File: src/rtl/sram_port_scheduler_if.sv
// Request/grant bundle between the ingress port FIFOs (master) and the SRAM port scheduler (slave).
interface sram_port_scheduler_if #(
    parameter int unsigned NUM_PORTS = 4,
    parameter int unsigned WEIGHT_W  = 4
);
    localparam int unsigned IdW = (NUM_PORTS > 1) ? $clog2(NUM_PORTS) : 1;

    logic                          sp0_wrr1;
    logic [NUM_PORTS-1:0]          req;
    logic [NUM_PORTS-1:0]          last;
    logic [NUM_PORTS*WEIGHT_W-1:0] weight;
    logic [NUM_PORTS-1:0]          gnt;
    logic                          gnt_valid;
    logic [IdW-1:0]                gnt_id;

    modport master (
        output sp0_wrr1, req, last, weight,
        input  gnt, gnt_valid, gnt_id
    );

    modport slave (
        input  sp0_wrr1, req, last, weight,
        output gnt, gnt_valid, gnt_id
    );
endinterface

File: src/rtl/sram_port_scheduler.sv
// Packet-level SP / WRR scheduler for the shared SRAM write datapath; grant held until packet end.
// Optional SP aging is built when the SCHED_AGING_EN macro is defined.
module sram_port_scheduler #(
    parameter int unsigned NUM_PORTS = 4,
    parameter int unsigned WEIGHT_W  = 4,
    parameter int unsigned AGE_W     = 4,
    parameter int unsigned AGE_LIMIT = 8
) (
    input logic                  clk,
    input logic                  rst,
    sram_port_scheduler_if.slave bus
);
    localparam int unsigned IdW = (NUM_PORTS > 1) ? $clog2(NUM_PORTS) : 1;

    if ((NUM_PORTS < 2) || (AGE_LIMIT > (2 ** AGE_W) - 1)) begin : g_param_check
        $error("sram_port_scheduler: NUM_PORTS must be >= 2 and AGE_LIMIT must fit in AGE_W");
    end

    typedef enum logic [0:0] {StIdle, StGrant} state_e;

    state_e               state_q, state_d;
    logic [NUM_PORTS-1:0] gnt_q, gnt_d;
    logic                 gnt_valid_q, gnt_valid_d;
    logic [IdW-1:0]       gnt_id_q, gnt_id_d;
    logic [IdW-1:0]       rr_ptr_q, rr_ptr_d;
    logic                 prev_mode_q, prev_mode_d;
    logic [WEIGHT_W-1:0]  credit_q   [NUM_PORTS];
    logic [WEIGHT_W-1:0]  credit_d   [NUM_PORTS];
    logic [WEIGHT_W-1:0]  credit_eff [NUM_PORTS];

    logic                 mode;
    logic                 granted_req, granted_last, release_gnt, decide;
    logic [NUM_PORTS-1:0] excl, cand;
    logic [NUM_PORTS-1:0] sp_pool;
    logic                 sp_found;
    logic [IdW-1:0]       sp_win;
    logic [NUM_PORTS-1:0] cur_elig, own_elig, wrr_pool;
    logic                 reload, wrr_found;
    logic [IdW-1:0]       wrr_win, scan_idx;
    logic                 win_found;
    logic [IdW-1:0]       win_id;

    assign mode = bus.sp0_wrr1;

    // The releasing port is excluded so the datapath moves on to another requester.
    always_comb begin
        granted_req  = |(bus.req & gnt_q);
        granted_last = |(bus.last & gnt_q);
        release_gnt  = (state_q == StGrant) && (!granted_req || granted_last);
        decide       = (state_q == StIdle) || release_gnt;
        excl         = release_gnt ? gnt_q : '0;
        cand         = bus.req & ~excl;
    end

`ifdef SCHED_AGING_EN
    logic [AGE_W-1:0]     age_q [NUM_PORTS];
    logic [AGE_W-1:0]     age_d [NUM_PORTS];
    logic [NUM_PORTS-1:0] aged;

    always_comb begin
        for (int i = 0; i < int'(NUM_PORTS); i++) begin
            aged[i]  = (age_q[i] == AGE_W'(AGE_LIMIT));
            age_d[i] = age_q[i];
            if (mode || !bus.req[i] || gnt_q[i]) begin
                age_d[i] = '0;
            end else if (!aged[i]) begin
                age_d[i] = age_q[i] + 1'b1;
            end
        end
    end

    always_ff @(posedge clk) begin
        if (rst) begin
            for (int i = 0; i < int'(NUM_PORTS); i++) age_q[i] <= '0;
        end else begin
            age_q <= age_d;
        end
    end
`endif

    always_comb begin
        sp_pool = cand;
`ifdef SCHED_AGING_EN
        if (|(cand & aged)) sp_pool = cand & aged;
`endif
        sp_found = |sp_pool;
        sp_win   = '0;
        for (int i = int'(NUM_PORTS) - 1; i >= 0; i--) begin
            if (sp_pool[i]) sp_win = IdW'(i);
        end
    end

    // A releasing port still holding credit keeps the datapath only when no other requester has
    // credit; otherwise an empty pool triggers a reload.
    always_comb begin
        for (int i = 0; i < int'(NUM_PORTS); i++) begin
            cur_elig[i] = cand[i] && (credit_q[i] != '0);
            own_elig[i] = bus.req[i] && excl[i] && (credit_q[i] != '0);
        end
        reload = mode && (|cand) && (!prev_mode_q || (!(|cur_elig) && !(|own_elig)));
        for (int i = 0; i < int'(NUM_PORTS); i++) begin
            credit_eff[i] = credit_q[i];
            if (reload) begin
                credit_eff[i] = (bus.weight[i*WEIGHT_W +: WEIGHT_W] == '0) ?
                                WEIGHT_W'(1) : bus.weight[i*WEIGHT_W +: WEIGHT_W];
            end
            wrr_pool[i] = cand[i] && (credit_eff[i] != '0);
        end
        if (wrr_pool == '0) wrr_pool = own_elig;
        wrr_found = 1'b0;
        wrr_win   = '0;
        scan_idx  = '0;
        for (int k = 0; k < int'(NUM_PORTS); k++) begin
            scan_idx = IdW'((int'(rr_ptr_q) + k) % int'(NUM_PORTS));
            if (!wrr_found && wrr_pool[scan_idx]) begin
                wrr_found = 1'b1;
                wrr_win   = scan_idx;
            end
        end
    end

    assign win_found = mode ? wrr_found : sp_found;
    assign win_id    = mode ? wrr_win : sp_win;

    always_ff @(posedge clk) begin : state_reg
        if (rst) begin
            state_q     <= StIdle;
            gnt_q       <= '0;
            gnt_valid_q <= 1'b0;
            gnt_id_q    <= '0;
            rr_ptr_q    <= '0;
            prev_mode_q <= 1'b0;
            for (int i = 0; i < int'(NUM_PORTS); i++) credit_q[i] <= '0;
        end else begin
            state_q     <= state_d;
            gnt_q       <= gnt_d;
            gnt_valid_q <= gnt_valid_d;
            gnt_id_q    <= gnt_id_d;
            rr_ptr_q    <= rr_ptr_d;
            prev_mode_q <= prev_mode_d;
            credit_q    <= credit_d;
        end
    end

    always_comb begin : next_state
        state_d = state_q;
        unique case (state_q)
            StIdle:  if (win_found) state_d = StGrant;
            StGrant: if (release_gnt) state_d = win_found ? StGrant : StIdle;
            default: state_d = StIdle;
        endcase
    end

    always_comb begin : next_outputs
        gnt_d       = gnt_q;
        gnt_valid_d = gnt_valid_q;
        gnt_id_d    = gnt_id_q;
        rr_ptr_d    = rr_ptr_q;
        prev_mode_d = prev_mode_q;
        credit_d    = credit_q;
        if (decide) begin
            if (win_found) begin
                gnt_d         = '0;
                gnt_d[win_id] = 1'b1;
                gnt_valid_d   = 1'b1;
                gnt_id_d      = win_id;
                prev_mode_d   = mode;
                if (mode) begin
                    credit_d         = credit_eff;
                    credit_d[win_id] = credit_eff[win_id] - 1'b1;
                    rr_ptr_d         = (win_id == IdW'(NUM_PORTS - 1)) ? '0 : win_id + 1'b1;
                end
            end else begin
                gnt_d       = '0;
                gnt_valid_d = 1'b0;
            end
        end
    end

    assign bus.gnt       = gnt_q;
    assign bus.gnt_valid = gnt_valid_q;
    assign bus.gnt_id    = gnt_id_q;
endmodule

File: src/flat_wrapper.sv
// flat-port wrapper written by rule: the top's interface ports become plain ports
module sram_port_scheduler_flat 
#(
    parameter int unsigned NUM_PORTS = 4,
    parameter int unsigned WEIGHT_W  = 4,
    parameter int unsigned AGE_W     = 4,
    parameter int unsigned AGE_LIMIT = 8
)
  (clk, rst, bus_sp0_wrr1, bus_req, bus_last, bus_weight, bus_gnt, bus_gnt_valid, bus_gnt_id);
  sram_port_scheduler_if #(.NUM_PORTS(NUM_PORTS), .WEIGHT_W(WEIGHT_W)) bus_i ();
  input logic clk;
  input logic rst;
  input wire logic [$bits(bus_i.sp0_wrr1)-1:0] bus_sp0_wrr1;
  input wire logic [$bits(bus_i.req)-1:0] bus_req;
  input wire logic [$bits(bus_i.last)-1:0] bus_last;
  input wire logic [$bits(bus_i.weight)-1:0] bus_weight;
  output wire logic [$bits(bus_i.gnt)-1:0] bus_gnt;
  output wire logic [$bits(bus_i.gnt_valid)-1:0] bus_gnt_valid;
  output wire logic [$bits(bus_i.gnt_id)-1:0] bus_gnt_id;
  assign bus_i.sp0_wrr1 = bus_sp0_wrr1;
  assign bus_i.req = bus_req;
  assign bus_i.last = bus_last;
  assign bus_i.weight = bus_weight;
  assign bus_gnt = bus_i.gnt;
  assign bus_gnt_valid = bus_i.gnt_valid;
  assign bus_gnt_id = bus_i.gnt_id;
  sram_port_scheduler #(.NUM_PORTS(NUM_PORTS), .WEIGHT_W(WEIGHT_W), .AGE_W(AGE_W), .AGE_LIMIT(AGE_LIMIT)) u_core (.clk(clk), .rst(rst), .bus(bus_i));
endmodule
File: config.mk
export PLATFORM = asap7
export DESIGN_NAME = sram_port_scheduler_flat
export DESIGN_NICKNAME = d
export VERILOG_FILES = /design/src/rtl/sram_port_scheduler_if.sv /design/src/rtl/sram_port_scheduler.sv /design/src/flat_wrapper.sv
export SDC_FILE = /design/constraint.sdc
export NUM_CORES = 1
export LEC_CHECK = 0
export BUFFER_PORTS_ARGS = -buffer_cell BUFx2_ASAP7_75t_R
export CORE_MARGIN = 1
export CORE_UTILIZATION = 40
export CORNER = TC
export DETAILED_ROUTE_END_ITERATION = 16
export PLACE_DENSITY = 0.56
export SLEW_MARGIN = 5
export SYNTH_ARGS = -nofsm -noshare
export SYNTH_HDL_FRONTEND = slang
export SYNTH_SLANG_ARGS = --single-unit
File: constraint.sdc
# times in ps, capacitances in fF
create_clock -name clk -period 935 [get_ports clk]
set_input_delay 140.25 -clock clk [delete_from_list [all_inputs] [get_ports clk]]
set_output_delay 140.25 -clock clk [all_outputs]
set_load 0.5 [all_outputs]
==> results of run 1 <==
==> layout make-up <==
type	count	share of cell area (%)
multi-input combinational	241	63.0
sequential	27	20.2
timing repair buffer	33	6.16
tap	68	5.08
inverter	40	4.82
clock buffer	4	0.747
==> power by group through the flow <==
stage          logic [uW]  registers [uW]  clock network (uW)
2_1_floorplan         110            55.6                   0
3_3_place_gp          119            57.5                   0
3_5_place_dp          119            57.3                   0
4_1_cts               119            55.8                15.2
5_1_grt               125            56.5                16.0
6_report              120            55.8                14.8
==> cell families after synthesis <==
logic type / after synthesis
buffers and inverters: 60
and+or+nand+nor: 142
xor gates and xnor gates: 9
DFF: 27
AOI/OAI and AO/OA: 90
==> per-layer routing <==
metal  wire length [um]  part of all wire (%)
M2                  369                    45
M3                  375                    46
M4                   54                   6.6
M5                   23                   2.8
M6                    0                     0
M7                    0                     0
==> how the worst min path moves through the flow <==
stage	from	end
2_1_floorplan	u_core.bus.gnt_valid	u_core.bus.gnt_valid
3_3_place_gp	u_core.bus.gnt_valid	u_core.bus.gnt_valid
3_5_place_dp	u_core.bus.gnt_valid	u_core.bus.gnt_valid
4_1_cts	u_core.bus.gnt_valid	u_core.bus.gnt_valid
5_1_grt	u_core.bus.gnt_valid	u_core.bus.gnt_valid
6_report	u_core.bus.gnt_valid	u_core.bus.gnt_valid
==> flip-flops by register name, indices dropped and copies added (netlist names) <==
register / flops
u_core.credit_q: 16
u_core.bus.gnt: 4
u_core.bus.gnt_id: 2
u_core.rr_ptr_q: 2
u_core.bus.gnt_valid: 1
u_core.prev_mode_q: 1
u_core.state_q: 1
==> synth_stat cells (all sizes together), types with 3 or more instances <==
master  instances
AND2           12
AND3           23
AND4           11
AND5            6
AO21           29
AO22            7
AO32            3
AOI22           3
BUF            20
DFFHQN         27
INV            40
NAND2          26
NOR2           18
OA21           21
OA211          15
OAI21           5
OR2             8
OR3            29
OR4             5
XNOR2           7
==> worst max-delay path, delay by kind of cell <==
kind | cells | cell delay [ps]
buffers and inverters | 1 | 23
AOI/OAI and AO/OA | 10 | 369
xor gates and xnor gates | 1 | 32
and+or+nand+nor | 3 | 189
==> placed cells by master (no fill, tap or decap) <==
cell type / synthesis / layout
OA21x2: 21 / 21
AOI211x1: 2 / 2
AO21x1: 27 / 27
AOI22x1: 3 / 3
OR2x2: 8 / 8
NAND2x1: 25 / 25
AND5x1: 6 / 6
XNOR2x2: 6 / 6
INVx4: 1 / 1
AND2x4: 1 / 1
DFFHQNx1: 27 / 27
NAND2x2: 1 / 1
OAI21x1: 5 / 5
OA31x2: 1 / 1
NAND3x1: 2 / 2
AO32x1: 3 / 3
AO221x1: 1 / 1
BUFx2: 12 / 37
AO221x2: 1 / 1
NOR2x1: 18 / 18
OR4x1: 5 / 5
XOR2x2: 2 / 2
OR3x1: 29 / 29
AO22x1: 6 / 6
OA211x2: 15 / 15
AO31x2: 1 / 1
AND4x1: 11 / 11
OR5x1: 2 / 2
AOI21x1: 1 / 1
AO21x2: 2 / 2
INVx3: 3 / 3
INVx1: 36 / 36
AO22x2: 1 / 1
XNOR2x1: 1 / 1
AND3x1: 23 / 23
AND2x2: 11 / 11
==> stage by stage <==
| step | util, % | cells |
|---|---|---|
| 2_1_floorplan | - | 328 |
| 6_report | 45.0 | 413 |
| 3_3_place_gp | 44.7 | 409 |
| 3_5_place_dp | 44.7 | 409 |
| 5_1_grt | 45.0 | 413 |
| 4_1_cts | 45.0 | 413 |
==> results.txt, run 1 <==
number of antenna cells inserted -> 0
worst setup path endpoint -> u_core.credit_q[2]
count of vias placed by the detailed router -> 2,996
Hold Violations, Final -> 0
Sw Pwr -> 81.9 uW
count of max-cap constraint violations -> 0
P_leak -> 0.0304 uW
setup total negative slack -> 0 ps
cell type contributing the most total cell area after synthesis -> DFFHQNx1
total I/O pin count -> 34
clock root buffer -> BUFx2
Syn Area/Cell -> 0.110 um^2
maximum frequency from static timing analysis -> 1.39 GHz
row count -> 34
class of the most critical hold timing path -> reg -> reg
primary flip-flop cell chosen by synthesis mapping -> DFFHQNx1
beginning of the critical path -> bus_req[1]
post-CTS sizing -> 0
hold_buf cts -> 0
worst slew pin tran -> 256 ps
CTS tree -> built
power per cell area -> 4870 nW/um^2
number of global-route vias before repair -> 2,731
number of filler instances in the final layout -> 482
highest-delay cell along the critical path -> OR5x1
number of DRC markers in iteration 0 -> 74
Worst Setup End Kind -> register
area used by sequential logic in the layout -> 7.87 um^2
Critical Path Most Common Cell -> OA21x2
area share of the largest cell type after synthesis -> 21.8%
end of the worst register-to-register path -> u_core.credit_q[2]
flop-to-flop setup slack -> 234 ps
worst supply voltage drop on vdd -> 0.980 mV
HPWL Detailed -> 618 um
critical path, cell by cell -> BUFx2 > AO22x1 > OA211x2 > OA21x2 > OR4x1 > AO21x2 > AO22x2 > OA21x2 > AO32x1 > OR5x1 > NAND2x2 > OA21x2 > AO221x2 > XNOR2x1 > OA211x2
first-pass GRT wire length -> 1300 um
number of buffers added by the clock tree synthesis step -> 3
global routing's busiest layer -> M2
crit path time final -> 721 ps
worst slack on hold paths -> 68.9 ps
WL/cell -> 1.99 um
Synth-to-Final Area Change -> 7.86%
number of instances in the synthesized netlist -> 328
fraction of final layout cells sized beyond drive strength 1 -> 32.5%
CTS H-tree depth -> 1
RSZ-0062 raised after global routing -> false
area fraction in compound gates after synthesis -> 27.6%
routability congestion estimate from global placement -> 0.562
type of element launching the critical path -> input pin
CP required -> 976 ps
finished layout cell area -> 39.0 um^2
Crit Path Max Fanout -> 17
detail-routed via count per cell -> 7.25
internal power -> 108 uW
worst flop-to-flop path startpoint -> u_core.bus.gnt[1]
final number of setup-violating endpoints -> 0
Syn. warnings -> 1
Crit path arrival time -> 762 ps
adder and majority cell fraction of the synthesized area -> 0%
worst-skew pair later-pin latency -> 52 ps
Logic pwr share -> 62.8%
clock share of power -> 7.8%
area of the multi-input gates -> 24.6 um^2
largest incremental delay on the critical path -> 73 ps
die height -> 11.5 um
number of post-CTS setup repair buffers -> 0
M4 Usage GRT -> 1.43%
DP Worst Slack -> 158 ps
total gr overflow -> 0
clock input transition at the sequential cells of the worst setup and hold paths -> 47 ps
Pwr Total -> 190 uW
netlist area before placement -> 36.2 um^2
router iterations before antenna repair -> 4
count of clock tree sinks -> 27
core area -> 86.8 um^2
number of buffers on the longest clock path -> 2
synth unique cells -> 39
hold path cells -> 2
largest family of logic cells by synthesized area -> simple AND/OR/NAND/NOR gates
register bit total from synthesis -> 27
die outline area -> 133 um^2
global-route track usage on M3 -> 14.3%
Final nets -> 373
top cells by area in the synthesized netlist -> DFFHQNx1, OR3x1, AO21x1
GRT Overall Usage -> 7.43%
result of the run -> complete, no violations
# DRC -> 0
final max-slew violation count -> 0
proportion of synthesized chip area in sequential cells -> 21.8%
Fin Clk Skew -> 5.58 ps
maximum number of pins on one net before global-route repair -> 32
share of the clock period used by the worst path after layout -> 77.1%
parity-gate share of the synthesized area counting xor and xnor cells -> 4.03%
M2 track demand over resource in global routing -> 18.7%
initial standard-cell utilization of the core -> 41.7%
final worst setup slack -> 214 ps
Sw Ratio -> 43.0%
headroom to the max-slew limit -> 20.0%
number of port buffers -> 33
fraction of power consumed by sequential logic -> 29.4%
startpoint-to-endpoint class of the critical path -> in -> reg
length in cells of the worst reg-to-reg path -> 15
async set-reset flop share out of synthesis -> 0%
die extent in x -> 11.5 um
Net Count, Synth -> 355
Placed Instance Area -> 38.7 um^2
area share of and/or/nand/nor cells after synthesis -> 36.3%
antenna-violating nets left -> 0
final wirelength -> 822 um
Power figures use the tool's default switching activity.
==> inputs of run 2 (changes only) <==
==> constraint.sdc (replaced) <==
# times in ps, capacitances in fF
create_clock -name clk -period 730 [get_ports clk]
set_input_delay 109.5 -clock clk [delete_from_list [all_inputs] [get_ports clk]]
set_output_delay 109.5 -clock clk [all_outputs]
set_load 0.5 [all_outputs]
==> run 2 against run 1 <==
Cell count up 1.2%. Clock power up 64%. Die area unchanged. Sequential share of layout area down 0.32 points. Final area up 1.6%. Count of clock-buffer cells in the layout unchanged. Global-route usage up 0.11 points. Routed wire length down 0.24%. Largest power group unchanged. Register-to-register slack worse by 160 ps. Sequential power up 28%. Critical path type is now reg -> reg.
==> results.txt, run 2 (same netlist as run 1, synthesis figures left out) <==
class of the most critical hold timing path -> reg -> reg
hold wc startpoint -> u_core.bus.gnt_valid
routed wire length on M3 -> 379 um (+1.1%)
type of element launching the critical path -> register
maximum frequency from static timing analysis -> 1.53 GHz
number of buffers added by the clock tree synthesis step -> 3 (unchanged)
routability congestion estimate from global placement -> 0.560 (-0.44%)
clock input transition at the sequential cells of the worst setup and hold paths -> 50 ps (+4 ps)
number of buffers on the longest clock path -> 2 (unchanged)
Placed Instance Area -> 39.2 um^2 (+1.3%)
Highest Signal Layer -> M5
clock root buffer -> BUFx2
worst flop-to-flop path startpoint -> u_core.bus.gnt[1]
area used by sequential logic in the layout -> 7.87 um^2 (unchanged)
M2 routed wirelength after detailed routing -> 355 um (-3.8%)
WL/cell -> 1.96 um (-1.4%)
result of the run -> complete, no violations
Final nets -> 378 (+1.3%)
final max-slew violation count -> 0 (unchanged)
end of the worst register-to-register path -> u_core.credit_q[14]
worst slack on hold paths -> 68.9 ps (-0.0281 ps)
number of DRC markers in iteration 0 -> 35 (-53%)
Crit Path Max Fanout -> 13 (-4)
router iterations before antenna repair -> 4 (unchanged)
power per cell area -> 6320 nW/um^2 (+30%)
internal power -> 145 uW (+34%)
fraction of power consumed by sequential logic -> 28.5% (-0.9 points)
final number of setup-violating endpoints -> 0 (unchanged)
Logic pwr share -> 61.9% (-0.9 points)
die outline area -> 133 um^2 (unchanged)
beginning of the critical path -> u_core.bus.gnt[1]
count of clock tree sinks -> 27 (unchanged)
Hold Violations, Final -> 0 (unchanged)
post-CTS sizing -> 0 (unchanged)
startpoint-to-endpoint class of the critical path -> reg -> reg
RSZ-0062 raised after global routing -> false
die height -> 11.5 um (unchanged)
row count -> 34 (unchanged)
die extent in x -> 11.5 um (unchanged)
hold path cells -> 2 (unchanged)
share of the clock period used by the worst path after layout -> 89.3%
Synth-to-Final Area Change -> 9.59%
clock share of power -> 9.7% (+1.9 points)
total gr overflow -> 0 (unchanged)
worst-skew pair later-pin latency -> 54 ps (+2 ps)
CTS H-tree depth -> 1 (unchanged)
commonest cells after routing, fill and taps aside -> INVx1, BUFx2, OR3x1
number of flip-flops under the largest register name -> 16 (unchanged)
GRT Overall Usage -> 7.54% (+0.11 points)
worst supply voltage drop on vdd -> 1.48 mV (+51%)
number of global-route vias before repair -> 2,750 (+0.70%)
final wirelength -> 820 um (-0.24%)
count of max-cap constraint violations -> 0 (unchanged)
worst slew pin tran -> 141 ps (-115 ps)
count of vias placed by the detailed router -> 3,006 (+0.33%)
CP required -> 772 ps (-204 ps)
number of antenna cells inserted -> 0 (unchanged)
share of the core filled with cells in the final layout -> 45.7% (+0.72 points)
worst min-delay path endpoint -> u_core.bus.gnt_valid
core area -> 86.8 um^2 (unchanged)
crit path time final -> 652 ps
area of the multi-input gates -> 24.6 um^2 (unchanged)
hold_buf cts -> 0 (unchanged)
fraction of final layout cells sized beyond drive strength 1 -> 33.4% (+0.96 points)
maximum number of pins on one net before global-route repair -> 24 (-25%)
finished layout cell area -> 39.7 um^2 (+1.6%)
Sw Ratio -> 42.2% (-0.86 points)
Sw Pwr -> 106 uW (+29%)
setup total negative slack -> 0 ps (unchanged)
Worst Setup End Kind -> register
# DRC -> 0 (unchanged)
Largest Register -> u_core.credit_q
headroom to the max-slew limit -> 56.1% (+36 points)
total I/O pin count -> 34 (unchanged)
number of filler instances in the final layout -> 522 (+8.3%)
CTS tree -> built
detail-routed via count per cell -> 7.19 (-0.87%)
Fin Clk Skew -> 5.70 ps (+0.121 ps)
P_leak -> 0.0314 uW (+3.2%)
length in cells of the worst reg-to-reg path -> 16 (+1)
first-pass GRT wire length -> 1320 um (+1.3%)
flop-to-flop setup slack -> 78 ps (-156 ps)
HPWL Detailed -> 637 um (+3.0%)
initial standard-cell utilization of the core -> 41.7% (unchanged)
Crit path arrival time -> 694 ps (-68 ps)
number of post-CTS setup repair buffers -> 0 (unchanged)
number of port buffers -> 33 (unchanged)
detailed-routed wire length on M4 -> 61 um (+13%)
antenna-violating nets left -> 0 (unchanged)
==> run 2: layer usage <==
metal	global-route usage, %	vias up
M7	0	-
M6	0	0
M5	1.61	0
M4	1.58	22
M3	14.7	164
M2	18.8	1616
M1	-	1204
==> run 2: how the worst max path moves through the flow <==
stage / to / slack [ps] / cells past startpoint
floorplan: u_core.credit_q[10] / 81 / 18
global placement: u_core.credit_q[10] / 40 / 16
detailed placement: u_core.credit_q[14] / 31 / 16
CTS: u_core.credit_q[14] / 80 / 16
global route: u_core.credit_q[2] / 58 / 16
finish: u_core.credit_q[14] / 78 / 16
==> run 2: worst max-delay path, stage by stage, from the launching register on <==
cell      delay, ps
DFFHQNx1         79
INVx4            14
AO22x1           27
OA211x2          48
OA21x2           40
OR4x1            51
AO21x2           35
AO22x2           32
OA21x2           38
AO32x1           37
OR5x1            72
NAND2x2          30
BUFx3            36
NAND2x1          14
AO31x2           29
XNOR2x1          22
OA211x2          32
==> run 2: cell type report <==
type / instances / area share [%]
Inverter: 40 / 4.74
Multi-Input combinational cell: 241 / 62.0
Sequential cell: 27 / 19.9
Tap cell: 68 / 5.00
Clock buffer: 4 / 1.07
Timing Repair Buffer: 38 / 7.32
==> run 2: power groups by stage <==
| stage | logic [uW] | registers [uW] | clock network (uW) |
|---|---|---|---|
| finish | 155 | 71.4 | 24.2 |
| global placement | 155 | 73.5 | 0 |
| floorplan | 141 | 71.2 | 0 |
| global route | 163 | 72.2 | 26.0 |
| CTS | 155 | 71.3 | 24.6 |
| detailed placement | 154 | 73.4 | 0 |
==> run 2: stage by stage <==
step | instances | power [uW] | setup slack (ps)
after floorplan | 328 | 212 | 81.4
after global placement | 414 | 228 | 40.3
after detailed placement | 414 | 228 | 31.3
after CTS | 418 | 251 | 80.0
after global routing | 418 | 261 | 57.9
final | 418 | 251 | 77.8
==> inputs of run 3 (changes only) <==
--- a/config.mk
+++ b/config.mk
@@ -5,12 +5,12 @@
 export SDC_FILE = /design/constraint.sdc
 export NUM_CORES = 1
 export LEC_CHECK = 0
-export BUFFER_PORTS_ARGS = -buffer_cell BUFx2_ASAP7_75t_R
 export CORE_MARGIN = 1
 export CORE_UTILIZATION = 40
 export CORNER = TC
 export DETAILED_ROUTE_END_ITERATION = 16
-export PLACE_DENSITY = 0.56
+export DONT_BUFFER_PORTS = 1
+export PLACE_DENSITY = 0.53
 export SLEW_MARGIN = 5
 export SYNTH_ARGS = -nofsm -noshare
 export SYNTH_HDL_FRONTEND = slang
==> run 3 against run 2 <==
Sequential cell count is the same. Critical endpoint is now u_core.credit_q[2]. Largest power group unchanged. Global-route usage is essentially flat. Non-clock buffer count shrank 34. Total power decreased by 3.3%.
==> results.txt, run 3 (same netlist as run 1, synthesis figures left out) <==
detail-routed via count per cell -> 7.43 (+3.3%)
HPWL Detailed -> 632 um (-0.74%)
clock input transition at the sequential cells of the worst setup and hold paths -> 57 ps (+7 ps)
Crit path max-delay family -> compound AO/OA/AOI/OAI gates
maximum frequency from static timing analysis -> 1.46 GHz (-4.7%)
worst min-delay path endpoint -> u_core.bus.gnt_valid
number of DRC markers in iteration 0 -> 60 (+71%)
GRT Overall Usage -> 7.50% (-0.036 points)
crit path time final -> 684 ps (+31.9 ps)
number of filler instances in the final layout -> 477 (-8.6%)
setup total negative slack -> 0 ps (unchanged)
share of the clock period used by the worst path after layout -> 93.7% (+4.4 points)
result of the run -> complete, no violations
initial standard-cell utilization of the core -> 41.7% (unchanged)
row count -> 34 (unchanged)
router iterations before antenna repair -> 3 (-1)
Synth-to-Final Area Change -> 2.46%
Crit Path Max Fanout -> 12 (-1)
Hold Violations, Final -> 0 (unchanged)
hold wc startpoint -> rst
Largest Register -> u_core.credit_q
CTS tree -> built
count of vias placed by the detailed router -> 2,854 (-5.1%)
P_leak -> 0.0286 uW (-8.9%)
worst slew pin tran -> 167 ps (+26.4 ps)
flop-to-flop setup slack -> 46 ps (-32 ps)
Fin Clk Skew -> 6.92 ps (+1.22 ps)
# DRC -> 0 (unchanged)
routability congestion estimate from global placement -> 0.572 (+2.2%)
first-pass GRT wire length -> 1290 um (-2.1%)
hold path cells -> 1 (-1)
headroom to the max-slew limit -> 47.8% (-8.2 points)
number of buffers added by the clock tree synthesis step -> 3 (unchanged)
critical path, cell by cell -> INVx4 > AO22x1 > OA211x2 > OA21x2 > OR4x1 > AO21x2 > AO22x2 > OA21x2 > AO32x1 > OR5x1 > NAND2x2 > OA21x2 > AO221x2 > XNOR2x1 > OA211x2
worst-skew pair later-pin latency -> 57 ps (+3 ps)
highest-delay cell along the critical path -> DFFHQNx1
worst supply voltage drop on vdd -> 1.67 mV (+13%)
RSZ-0062 raised after global routing -> false
CP required -> 774 ps (+2 ps)
leading cell type in the layout, fill and taps excluded -> INVx1
core area -> 86.8 um^2 (unchanged)
number of buffers on the longest clock path -> 2 (unchanged)
count of clock tree sinks -> 27 (unchanged)
number of flip-flops under the largest register name -> 16 (unchanged)
total gr overflow -> 0 (unchanged)
type of element launching the critical path -> register
fraction of final layout cells sized beyond drive strength 1 -> 26.3% (-7.2 points)
clock root buffer -> BUFx2
hold_buf cts -> 0 (unchanged)
antenna-violating nets left -> 0 (unchanged)
Crit path arrival time -> 728 ps (+34 ps)
WL/cell -> 2.15 um (+9.8%)
Final nets -> 344 (-9.0%)
number of antenna cells inserted -> 0 (unchanged)
Worst Setup End Kind -> register
number of post-CTS setup repair buffers -> 0 (unchanged)
CTS H-tree depth -> 1 (unchanged)
commonest cells after routing, fill and taps aside -> INVx1, OR3x1, AO21x1, DFFHQNx1, NAND2x1
die extent in x -> 11.5 um (unchanged)
final wirelength -> 827 um (+0.85%)
share of the core filled with cells in the final layout -> 42.7% (-3.0 points)
total I/O pin count -> 34 (unchanged)
power per cell area -> 6540 nW/um^2 (+3.4%)
post-CTS sizing -> 0 (unchanged)
number of port buffers -> 0 (-100%)
die outline area -> 133 um^2 (unchanged)
count of max-cap constraint violations -> 0 (unchanged)
die height -> 11.5 um (unchanged)
maximum number of pins on one net before global-route repair -> 24 (unchanged)
number of placed instances with taps included -> 380 (-8.2%)
WP depth -> 15 (-1)
final cell count without fillers -> 384 (-8.1%)
length in cells of the worst reg-to-reg path -> 15 (-1)
class of the most critical hold timing path -> in -> reg
startpoint-to-endpoint class of the critical path -> reg -> reg
largest incremental delay on the critical path -> 81 ps (+3 ps)
Buf/Inv on CP -> 1 (-1)
worst flop-to-flop path startpoint -> u_core.bus.gnt[1]
final number of setup-violating endpoints -> 0 (unchanged)
number of global-route vias before repair -> 2,622 (-4.7%)
final max-slew violation count -> 0 (unchanged)
end of the worst register-to-register path -> u_core.credit_q[2]
Critical Path Most Common Cell -> OA21x2
run 3: final cells by class:
type	count	area (um^2)	share of cell area [%]
multi-input combinational	241	24.6	66.3
tap	68	1.98	5.35
clock buffer	3	0.219	0.590
timing repair buffer	4	0.408	1.10
sequential	27	7.87	21.2
inverter	40	1.88	5.07
clock inverter	1	0.117	0.315
run 3: how the worst max path moves through the flow:
stage                            startpoint                  end  slack [ps]
after floorplan                  bus_req[3]  u_core.credit_q[10]          81
after global placement           bus_req[3]  u_core.credit_q[14]          45
after detailed placement         bus_req[1]  u_core.credit_q[14]          36
after CTS                 u_core.bus.gnt[1]   u_core.credit_q[2]          52
after global routing      u_core.bus.gnt[1]   u_core.credit_q[2]          31
final                     u_core.bus.gnt[1]   u_core.credit_q[2]          46
run 3: routing by layer:
| metal | part of all wire (%) | vias to the layer above | routed length [um] | GRT usage [%] |
|---|---|---|---|---|
| M1 | - | 1136 | - | - |
| M2 | 42 | 1554 | 351 | 18.1 |
| M3 | 46 | 139 | 377 | 14.3 |
| M4 | 8.6 | 25 | 71 | 2.42 |
| M5 | 3.1 | 0 | 26 | 1.76 |
| M6 | 0 | 0 | 0 | 0 |
| M7 | 0 | - | 0 | 0 |
run 3: power breakdown:
part | leakage, uW | internal [uW] | switching (uW)
combinational | 0.0221 | 70.4 | 78.8
sequential | 0.00609 | 61.0 | 10.8
clock | 0.000358 | 5.37 | 16.0
run 3: through the flow:
stage	setup WS [ps]	hold WS, ps	instance area (um^2)	power [uW]
2_1_floorplan	81.4	67.9	36.2	212
3_3_place_gp	45.3	70.3	36.7	223
3_5_place_dp	36.3	70.3	36.7	223
4_1_cts	51.6	35.1	37.1	243
5_1_grt	31.5	33.4	37.1	252
6_report	45.9	35.8	37.1	242
